$ cat src/rtl/fifo_read_master.sv
// rtl/fifo_read_master.sv - syn_fifo read-side consumer feeding a valid/ready stream via a 2-entry skid buffer
// Optional macro FIFO_RD_COUNT_EN adds the rd_count_o transferred-word counter.
module fifo_read_master #(
    parameter int DATA_WIDTH = 16,
    parameter int CNT_WIDTH  = 16
) (
    input  logic                  clk_i,
    input  logic                  rst_n_i,
    input  logic                  en_i,
    input  logic                  fifo_empty_i,
    input  logic                  half_full_i,
    output logic                  rd_o,
    output logic                  oe_o,
    input  logic [DATA_WIDTH-1:0] data_out_i,
    output logic                  m_valid_o,
    output logic [DATA_WIDTH-1:0] m_data_o,
    input  logic                  m_ready_i,
    output logic                  busy_o
`ifdef FIFO_RD_COUNT_EN
    ,
    output logic [CNT_WIDTH-1:0]  rd_count_o
`endif
);

    typedef enum logic [1:0] {
        S_IDLE  = 2'd0,
        S_RUN   = 2'd1,
        S_DRAIN = 2'd2
    } state_t;

    state_t                r_state;
    state_t                w_state_next;
    logic                  r_rd;
    logic                  r_inflight;
    logic                  r_oe;
    logic [DATA_WIDTH-1:0] r_mem [2];
    logic                  r_head;
    logic [1:0]            r_occ;
    logic [1:0]            w_occ_next;
    logic                  w_push;
    logic                  w_push_ok;
    logic                  w_pop;
    logic                  w_wr_idx;
    logic                  w_credit;
    logic                  w_rd_issue;

    if (CNT_WIDTH < 1) begin : g_cnt_width_invalid
    end

    assign w_push    = r_inflight;
    assign w_pop     = (r_occ != 2'd0) & m_ready_i;
    assign w_push_ok = w_push & (r_occ != 2'd2);
    assign w_wr_idx  = r_head ^ r_occ[0];

    always_comb begin
        w_occ_next = r_occ;
        if (w_push_ok && !w_pop) begin
            w_occ_next = r_occ + 2'd1;
        end else if (!w_push_ok && w_pop) begin
            w_occ_next = r_occ - 2'd1;
        end
    end

    // r_rd is both the word about to be in flight and the spacing flag for the next decision.
    assign w_credit   = (({1'b0, w_occ_next} + {2'b00, r_rd}) < 3'd2);
    assign w_rd_issue = (r_state == S_RUN) & en_i & ~fifo_empty_i & w_credit
                      & (~r_rd | half_full_i);

    always_comb begin
        w_state_next = r_state;
        case (r_state)
            S_IDLE: begin
                if (en_i) w_state_next = S_RUN;
            end
            S_RUN: begin
                if (!en_i) w_state_next = S_DRAIN;
            end
            S_DRAIN: begin
                if (en_i) begin
                    w_state_next = S_RUN;
                end else if (!r_inflight && (r_occ == 2'd0)) begin
                    w_state_next = S_IDLE;
                end
            end
            default: w_state_next = S_IDLE;
        endcase
    end

    always_ff @(posedge clk_i) begin
        if (!rst_n_i) begin
            r_state    <= S_IDLE;
            r_rd       <= 1'b0;
            r_inflight <= 1'b0;
            r_oe       <= 1'b0;
            r_head     <= 1'b0;
            r_occ      <= 2'd0;
            r_mem[0]   <= '0;
            r_mem[1]   <= '0;
        end else begin
            r_state    <= w_state_next;
            r_rd       <= w_rd_issue;
            r_inflight <= r_rd;
            r_oe       <= (w_state_next != S_IDLE);
            r_occ      <= w_occ_next;
            if (w_pop) begin
                r_head <= ~r_head;
            end
            // A push arriving while full is dropped; the credit check keeps it from happening.
            if (w_push_ok) begin
                r_mem[w_wr_idx] <= data_out_i;
            end
        end
    end

`ifdef FIFO_RD_COUNT_EN
    logic [CNT_WIDTH-1:0] r_count;

    always_ff @(posedge clk_i) begin
        if (!rst_n_i) begin
            r_count <= '0;
        end else if (w_push_ok) begin
            r_count <= r_count + 1'b1;
        end
    end

    assign rd_count_o = r_count;
`endif

    assign rd_o      = r_rd;
    assign oe_o      = r_oe;
    assign m_valid_o = (r_occ != 2'd0);
    assign m_data_o  = r_mem[r_head];
    assign busy_o    = (r_state != S_IDLE);

endmodule

$ cat config.mk
export PLATFORM = ihp-sg13g2
export DESIGN_NAME = fifo_read_master
export DESIGN_NICKNAME = d
export VERILOG_FILES = /design/src/rtl/fifo_read_master.sv
export SDC_FILE = /design/constraint.sdc
export NUM_CORES = 1
export LEC_CHECK = 0
export BUFFER_PORTS_ARGS = -buffer_cell sg13g2_buf_1
export CAP_MARGIN = 40
export CORE_AREA = 20 20 123 126
export DETAILED_ROUTE_END_ITERATION = 8
export DIE_AREA = 0 0 143 146
export SLEW_MARGIN = 20
export SYNTH_ARGS = -nofsm -noshare
export SYNTH_HDL_FRONTEND = slang
export SYNTH_SLANG_ARGS = --single-unit
$ cat constraint.sdc
create_clock -name clk_i -period 2.3 [get_ports clk_i]
set_input_delay 0 -clock clk_i [delete_from_list [all_inputs] [get_ports clk_i]]
set_output_delay 0 -clock clk_i [all_outputs]
set_load 0.01 [all_outputs]
==> results.tsv, run 1 <==
metric	value	unit
cp-startpoint	r_occ[1]	
netlist_area	3638	um2
crit-reg2reg-launch	r_occ[1]	
synth_top_area_cell	dfrbpq_1	
rsz0062_at_grt	false	
clockBufferDepth	2	
core-area	10480	um2
ys_top_cells_by_area	dfrbpq_1 (55%), mux2_1 (18%), nand2_1 (7.4%)	
maxCapViolations	0	
startpoint_type	flip-flop	
total_leakage_power	383.5	nW
grt_overflow	0	
cts_tree	done	
postLayoutCoreUtil	0.4443	
cts_buffers	9	
vias	1465	
hpwl	4.730	mm
die_h	146	um
ios	42	
relSlewSlack	0.8889	
required	2.41	ns
place_congestion	0.5121	
fmax	0.7295	GHz
initial_core_util	0.3470	
path_class	flip-flop to flip-flop	
firstDrtPassIters	4	
ctsResizeCount	0	
wl_per_cell	19.72	um
track_usage	0.04236	
reg2reg_slack	0.93	ns
synth.top_cell.area_share	0.5521	
area_growth	28.03	%
holdCritPathClass	input pin to flip-flop	
taps	0	
cp-end-kind	flip-flop	
ys_ff_latch	41	
postRouteAntennaNets	0	
grt_pass1_vias	1589	
clk_pin_slew_worst_paths	0.04	ns
wl_metal3	2.801	mm
min_period_over_period	0.5960	
drt-total-wl	6.034	mm
endpoint	rd_o	
dieWidth	143	um
dr_wl_metal4	18	um
postSynthAreaPerCell	19.35	um2
ys_seq_area_frac	0.5521	
portBuffers	41	
antenna_found_initial	0	
outcome	completed	
cp.arrival	1.48	ns
grt_max_degree	9	
via_per_inst	4.788	
htree_levels	3	
rows	27	
numClockSinks	41	
syn_inst	188	
finalSetupViolations	0	
fin_skew	0.002278	ns
post-route-min-period	1.371	ns
num_antenna_cells	0	
slew_viol_final	0	
ys_types	23	
root_buffer	buf_4	
irDropWorstVdd	2461	uV
worst_r2r_endpoint	rd_o	
drt-metal2-wl	3.214	mm
fanout_violations	0	
clkLatencyLatePin	0.23	ns
nets	323	
setup_tns	0	ns
fp.dieArea	20880	um2
ys_warn_count	1	
report.final.hold_viol_count	0	
tightest_slew	0.2785	ns
cp_max_fo	5	
drive_gt1_frac	0.02941	
route.detailed.drc	0	
reg2reg_depth	5	
drt_iter0_markers	55	
pwr_density_cell	289.3	nW/um2
grt_pass1_wl	9.597	mm
-- power by group --
part / switching, mW / internal, mW
Sequential: 0.00247 / 0.968
Combinational: 0.0286 / 0.0302
Clock: 0.165 / 0.153
-- cell usage after synthesis --
cell / count
nor3_1: 1
nand2b_1: 1
buf_16: 1
nor2b_1: 1
buf_8: 1
mux2_1: 36
buf_1: 5
buf_2: 4
a21oi_1: 3
nand2_1: 37
nand3_1: 1
inv_1: 5
or2_1: 3
and2_1: 18
nor2_1: 5
a221oi_1: 2
nor4_1: 1
tiehi: 1
nand4_1: 1
o21ai_1: 18
or3_1: 1
xor2_1: 1
dfrbpq_1: 41
-- timing repair --
action,CTS,global route
setup buffers,0,0
endpoints found under the hold margin,35,0
hold buffers,19,0
-- worst max-delay path: stages, from the launching register on --
cell and delay, ns:
dfrbpq_1 0.23, mux2_1 0.18, a221oi_1 0.19, a21oi_1 0.10, nor4_1 0.14, dlygate4sd3_1 0.40
-- metal layers --
metal   share of wire  vias to the layer above  GRT usage
Metal1              -                      855          -
Metal2           0.53                      602    0.09878
Metal3           0.46                        8    0.07296
Metal4         0.0030                        0          0
Metal5              0                        -          0
-- how the worst min path moves through the flow --
| stage | slack [ns] | start | cells after the start | to |
|---|---|---|---|---|
| final | 0.03 | rst_n_i | 3 | r_mem[0][2] |
| after CTS | 0.02 | rst_n_i | 3 | r_mem[0][2] |
| after detailed placement | 0.13 | fifo_empty_i | 2 | rd_o |
| after global routing | 0.04 | rst_n_i | 3 | r_mem[0][2] |
| after global placement | 0.12 | fifo_empty_i | 2 | rd_o |
| after floorplan | 0.06 | en_i | 1 | r_state[1] |
-- final cells by class --
type	count	area, um2
clock inverter	7	38.10
sequential	41	2009
multi-input combinational	130	1453
timing repair buffer	73	702.2
clock buffer	9	130.6
fill	644	5826
inverter	5	27.22
tie	41	297.6
-- through the flow --
step           setup WS [ns]  cells  cell area, um2  hold WS [ns]  power, mW
4_1_cts               0.9196    306            4658       0.02103      1.359
6_report              0.9292    306            4658       0.02796      1.347
3_5_place_dp           1.083    271            4179        0.1319      1.023
3_3_place_gp           1.127    271            4179        0.1240      1.023
2_1_floorplan          1.300    228            3928       0.05866      1.004
5_1_grt               0.8439    306            4658       0.04357      1.391
-- logic make-up (layout without fill, tap and decap cells) --
logic type	count (synthesis)	count (layout)	synth area share
simple gates	70	70	0.1556
xor+xnor	1	1	0.003990
other cells	1	41	0.001995
buf+inv	16	94	0.04638
flops	41	41	0.5521
compound gates	23	23	0.06035
mux	36	36	0.1796
-- state kept, by name, summed over array words and instances (netlist names), named ones only --
name / count
rd_o: 1
r_occ: 2
r_mem: 32
r_inflight: 1
r_state: 2
r_head: 1
oe_o: 1
-- cells in the final DEF (no fill, tap or decap), drive strengths merged --
cell type     n
nand2        37
mux2         36
nor3          1
dlygate4sd3  19
nor2b         1
dfrbpq       41
tiehi        41
nor4          1
o21ai        18
or3           1
a221oi        2
nor2          5
or2           3
and2         18
nand2b        1
buf          63
nand3         1
xor2          1
nand4         1
inv          12
a21oi         3
(Power assumes the default switching activity.)
==> run 2, diff against run 1 <==
--- a/config.mk
+++ b/config.mk
@@ -5,11 +5,12 @@
 export SDC_FILE = /design/constraint.sdc
 export NUM_CORES = 1
 export LEC_CHECK = 0
+export ABC_AREA = 1
 export BUFFER_PORTS_ARGS = -buffer_cell sg13g2_buf_1
 export CAP_MARGIN = 40
-export CORE_AREA = 20 20 123 126
+export CORE_AREA = 20 20 124 127
 export DETAILED_ROUTE_END_ITERATION = 8
-export DIE_AREA = 0 0 143 146
+export DIE_AREA = 0 0 144 147
 export SLEW_MARGIN = 20
 export SYNTH_ARGS = -nofsm -noshare
 export SYNTH_HDL_FRONTEND = slang
==> constraint.sdc (replaced) <==
create_clock -name clk_i -period 1.2 [get_ports clk_i]
set_input_delay 0 -clock clk_i [delete_from_list [all_inputs] [get_ports clk_i]]
set_output_delay 0 -clock clk_i [all_outputs]
set_load 0.01 [all_outputs]
==> results.tsv, run 2 <==
metric	value	unit	change
outcome	completed		
nets	353		+9.3%
rows	27		unchanged
wl_per_cell	20.38	um	+3.3%
die_h	147	um	+0.68%
slew_viol_final	0		unchanged
total_leakage_power	385.4	nW	+0.47%
ys_top_cells_by_area	dfrbpq_1 (54%), nand2_1 (12%), nand3_1 (8.9%)		
grt_max_degree	9		unchanged
syn_inst	214		+14%
finalSetupViolations	0		unchanged
cts_buffers	9		unchanged
antenna_found_initial	0		unchanged
postSynthAreaPerCell	17.23	um2	-11%
fin_ws	0.1234	ns	-0.8058 ns
firstDrtPassIters	4		unchanged
taps	0		unchanged
route.detailed.drc	0		unchanged
hpwl	5.322	mm	+13%
whs	0.02064	ns	-0.007311 ns
dieWidth	144	um	+0.70%
relSlewSlack	0.9193		+0.03032
path_class	flip-flop to flip-flop		
initial_core_util	0.3484		+0.001417
pwr_density_cell	549.8	nW/um2	+90%
portBuffers	41		unchanged
grt_overflow	0		unchanged
drive_gt1_frac	0.08929		+0.05987
core-area	10580	um2	+0.93%
hp-start	rst_n_i		
ys_types	22		-4.3%
ys_seq_area_frac	0.5448		-0.007336
ys_warn_count	1		unchanged
root_buffer	buf_4		
cp_max_fo	6		+1
rsz0062_at_grt	false		
clk_pin_slew_worst_paths	0.05	ns	about the same
fin_skew	0.005650	ns	+0.003372 ns
most-common-layout-cells	nand2_1 (61), buf_1 (55), dfrbpq_1 (41), tiehi (41), nand3_1 (36)		
netlist_area	3687	um2	+1.3%
fp.dieArea	21170	um2	+1.4%
largest_reg_flops	32		unchanged
tightest_slew	0.2025	ns	-0.07602 ns
cp-end-kind	flip-flop		
crit-reg2reg-launch	r_occ[0]		
post-route-min-period	1.077	ns	-0.2942 ns
vias	1648		+12%
cp-startpoint	r_occ[0]		
maxCapViolations	0		unchanged
place_congestion	0.5204		+1.6%
clkLatencyLatePin	0.23	ns	about the same
via_per_inst	4.905		+2.4%
seq_area	2009	um2	unchanged
pre_cts_slack	0.1319	ns	-0.9514 ns
numClockSinks	41		unchanged
synth_most_common_cell	nand2_1		
holdCritPathClass	input pin to flip-flop		
fmax	0.9289	GHz	+27%
top_register	r_mem		
synth_top_area_cell	dfrbpq_1		
synth_flop_cell	dfrbpq_1		
min_period_over_period	0.8972		+0.3012
grt_pass1_vias	1784		+12%
cts_tree	done		
clockBufferDepth	2		unchanged
fillCellCount	652		+1.2%
synth.top_cell.area_share	0.5448		-0.007336
num_antenna_cells	0		unchanged
irDropWorstVdd	5236	uV	+110%
drt-total-wl	6.846	mm	+13%
ios	42		unchanged
final_common_cell	nand2_1		
yosys-top-cells-count	nand2_1 (61), dfrbpq_1 (41), nand3_1 (36)		
track_usage	0.04788		+0.005518
ctsResizeCount	0		unchanged
multi_input_area	1403	um2	-3.5%
finalNonFillerCells	336		+9.8%
fanout_violations	0		unchanged
reg_top3	r_mem (32), r_occ (2), r_state (2)		
required	1.31	ns	-1.10 ns
postRouteAntennaNets	0		unchanged
setup_tns	0	ns	unchanged
dp_cells	301		+11%
area_growth	27.76	%	
ys_ff_latch	41		unchanged
grt_pass1_wl	11.13	mm	+16%
htree_levels	3		unchanged
cp.arrival	1.19	ns	-0.29 ns
report.final.hold_viol_count	0		unchanged
startpoint_type	flip-flop		
drt_iter0_markers	72		+31%
total_power	2.590	mW	+92%
-- run 2: changes by cell type after synthesis, sizes merged, moves of 2 or more --
cell / before / now
a21oi: 3 / 7
a221oi: 2 / 0
and2: 18 / 0
inv: 5 / 13
mux2: 36 / 16
nand2: 37 / 74
nand2b: 1 / 4
nand3: 1 / 36
o21ai: 18 / 1
or2: 3 / 0
-- run 2: report_power, final --
| part | switching [mW] | internal, mW | total [mW] |
|---|---|---|---|
| clock | 0.323 | 0.293 | 0.617 |
| sequential | 0.00338 | 1.85 | 1.86 |
| combinational | 0.0588 | 0.0576 | 0.116 |
-- run 2: through the flow --
step,utilization,instance area (um2)
global route,0.4451,4710
detailed placement,0.3999,4231
global placement,0.3999,4231
floorplan,-,3977
finish,0.4451,4710
CTS,0.4451,4710
-- run 2: path summary, 6_finish.rpt --
check,end,cells after the start,slack [ns]
max,r_mem[1][0],9,0.12
min,r_occ[1],3,0.02
max reg2reg,r_mem[1][0],9,0.12
min reg2reg,r_mem[0][2],2,0.29
-- run 2: logic make-up after synthesis --
| kind of cell | after synthesis | synth area share |
|---|---|---|
| compound gates | 8 | 0.01969 |
| xor+xnor | 1 | 0.003937 |
| buf+inv | 24 | 0.07283 |
| flops | 41 | 0.5448 |
| mux | 16 | 0.07874 |
| other cells | 1 | 0.001969 |
| simple gates | 123 | 0.2781 |
-- run 2: critical path: stages, from the launching register on --
cell      delay (ns)
dfrbpq_1        0.25
inv_4           0.05
nand2_2         0.04
nand2_2         0.05
nor2_2          0.07
nand2b_1        0.20
inv_8           0.05
buf_1           0.14
nand2_1         0.07
nand2_1         0.05
-- run 2: layout make-up --
class                   count  share of cell area
clock buffers               9             0.02774
multi-input cells         148              0.2978
clock inverters             7            0.008089
flip-flops and latches     41              0.4264
tie cells                  41             0.06317
inverters                  13             0.02042
repair buffers             77              0.1564
-- run 2: what timing repair did --
item / CTS / global route
endpoints found under the hold margin: 35 / 0
setup buffers: 0 / 0
hold buffers: 19 / 0
-- run 2: layer usage --
layer   wire length (um)  vias to the layer above  share of wire  GRT usage
Metal4               123                        0          0.018          0
Metal3              3165                       18           0.46    0.07874
Metal1                 -                      927              -          -
Metal2              3556                      703           0.52     0.1178
Metal5                 0                        -              0          0
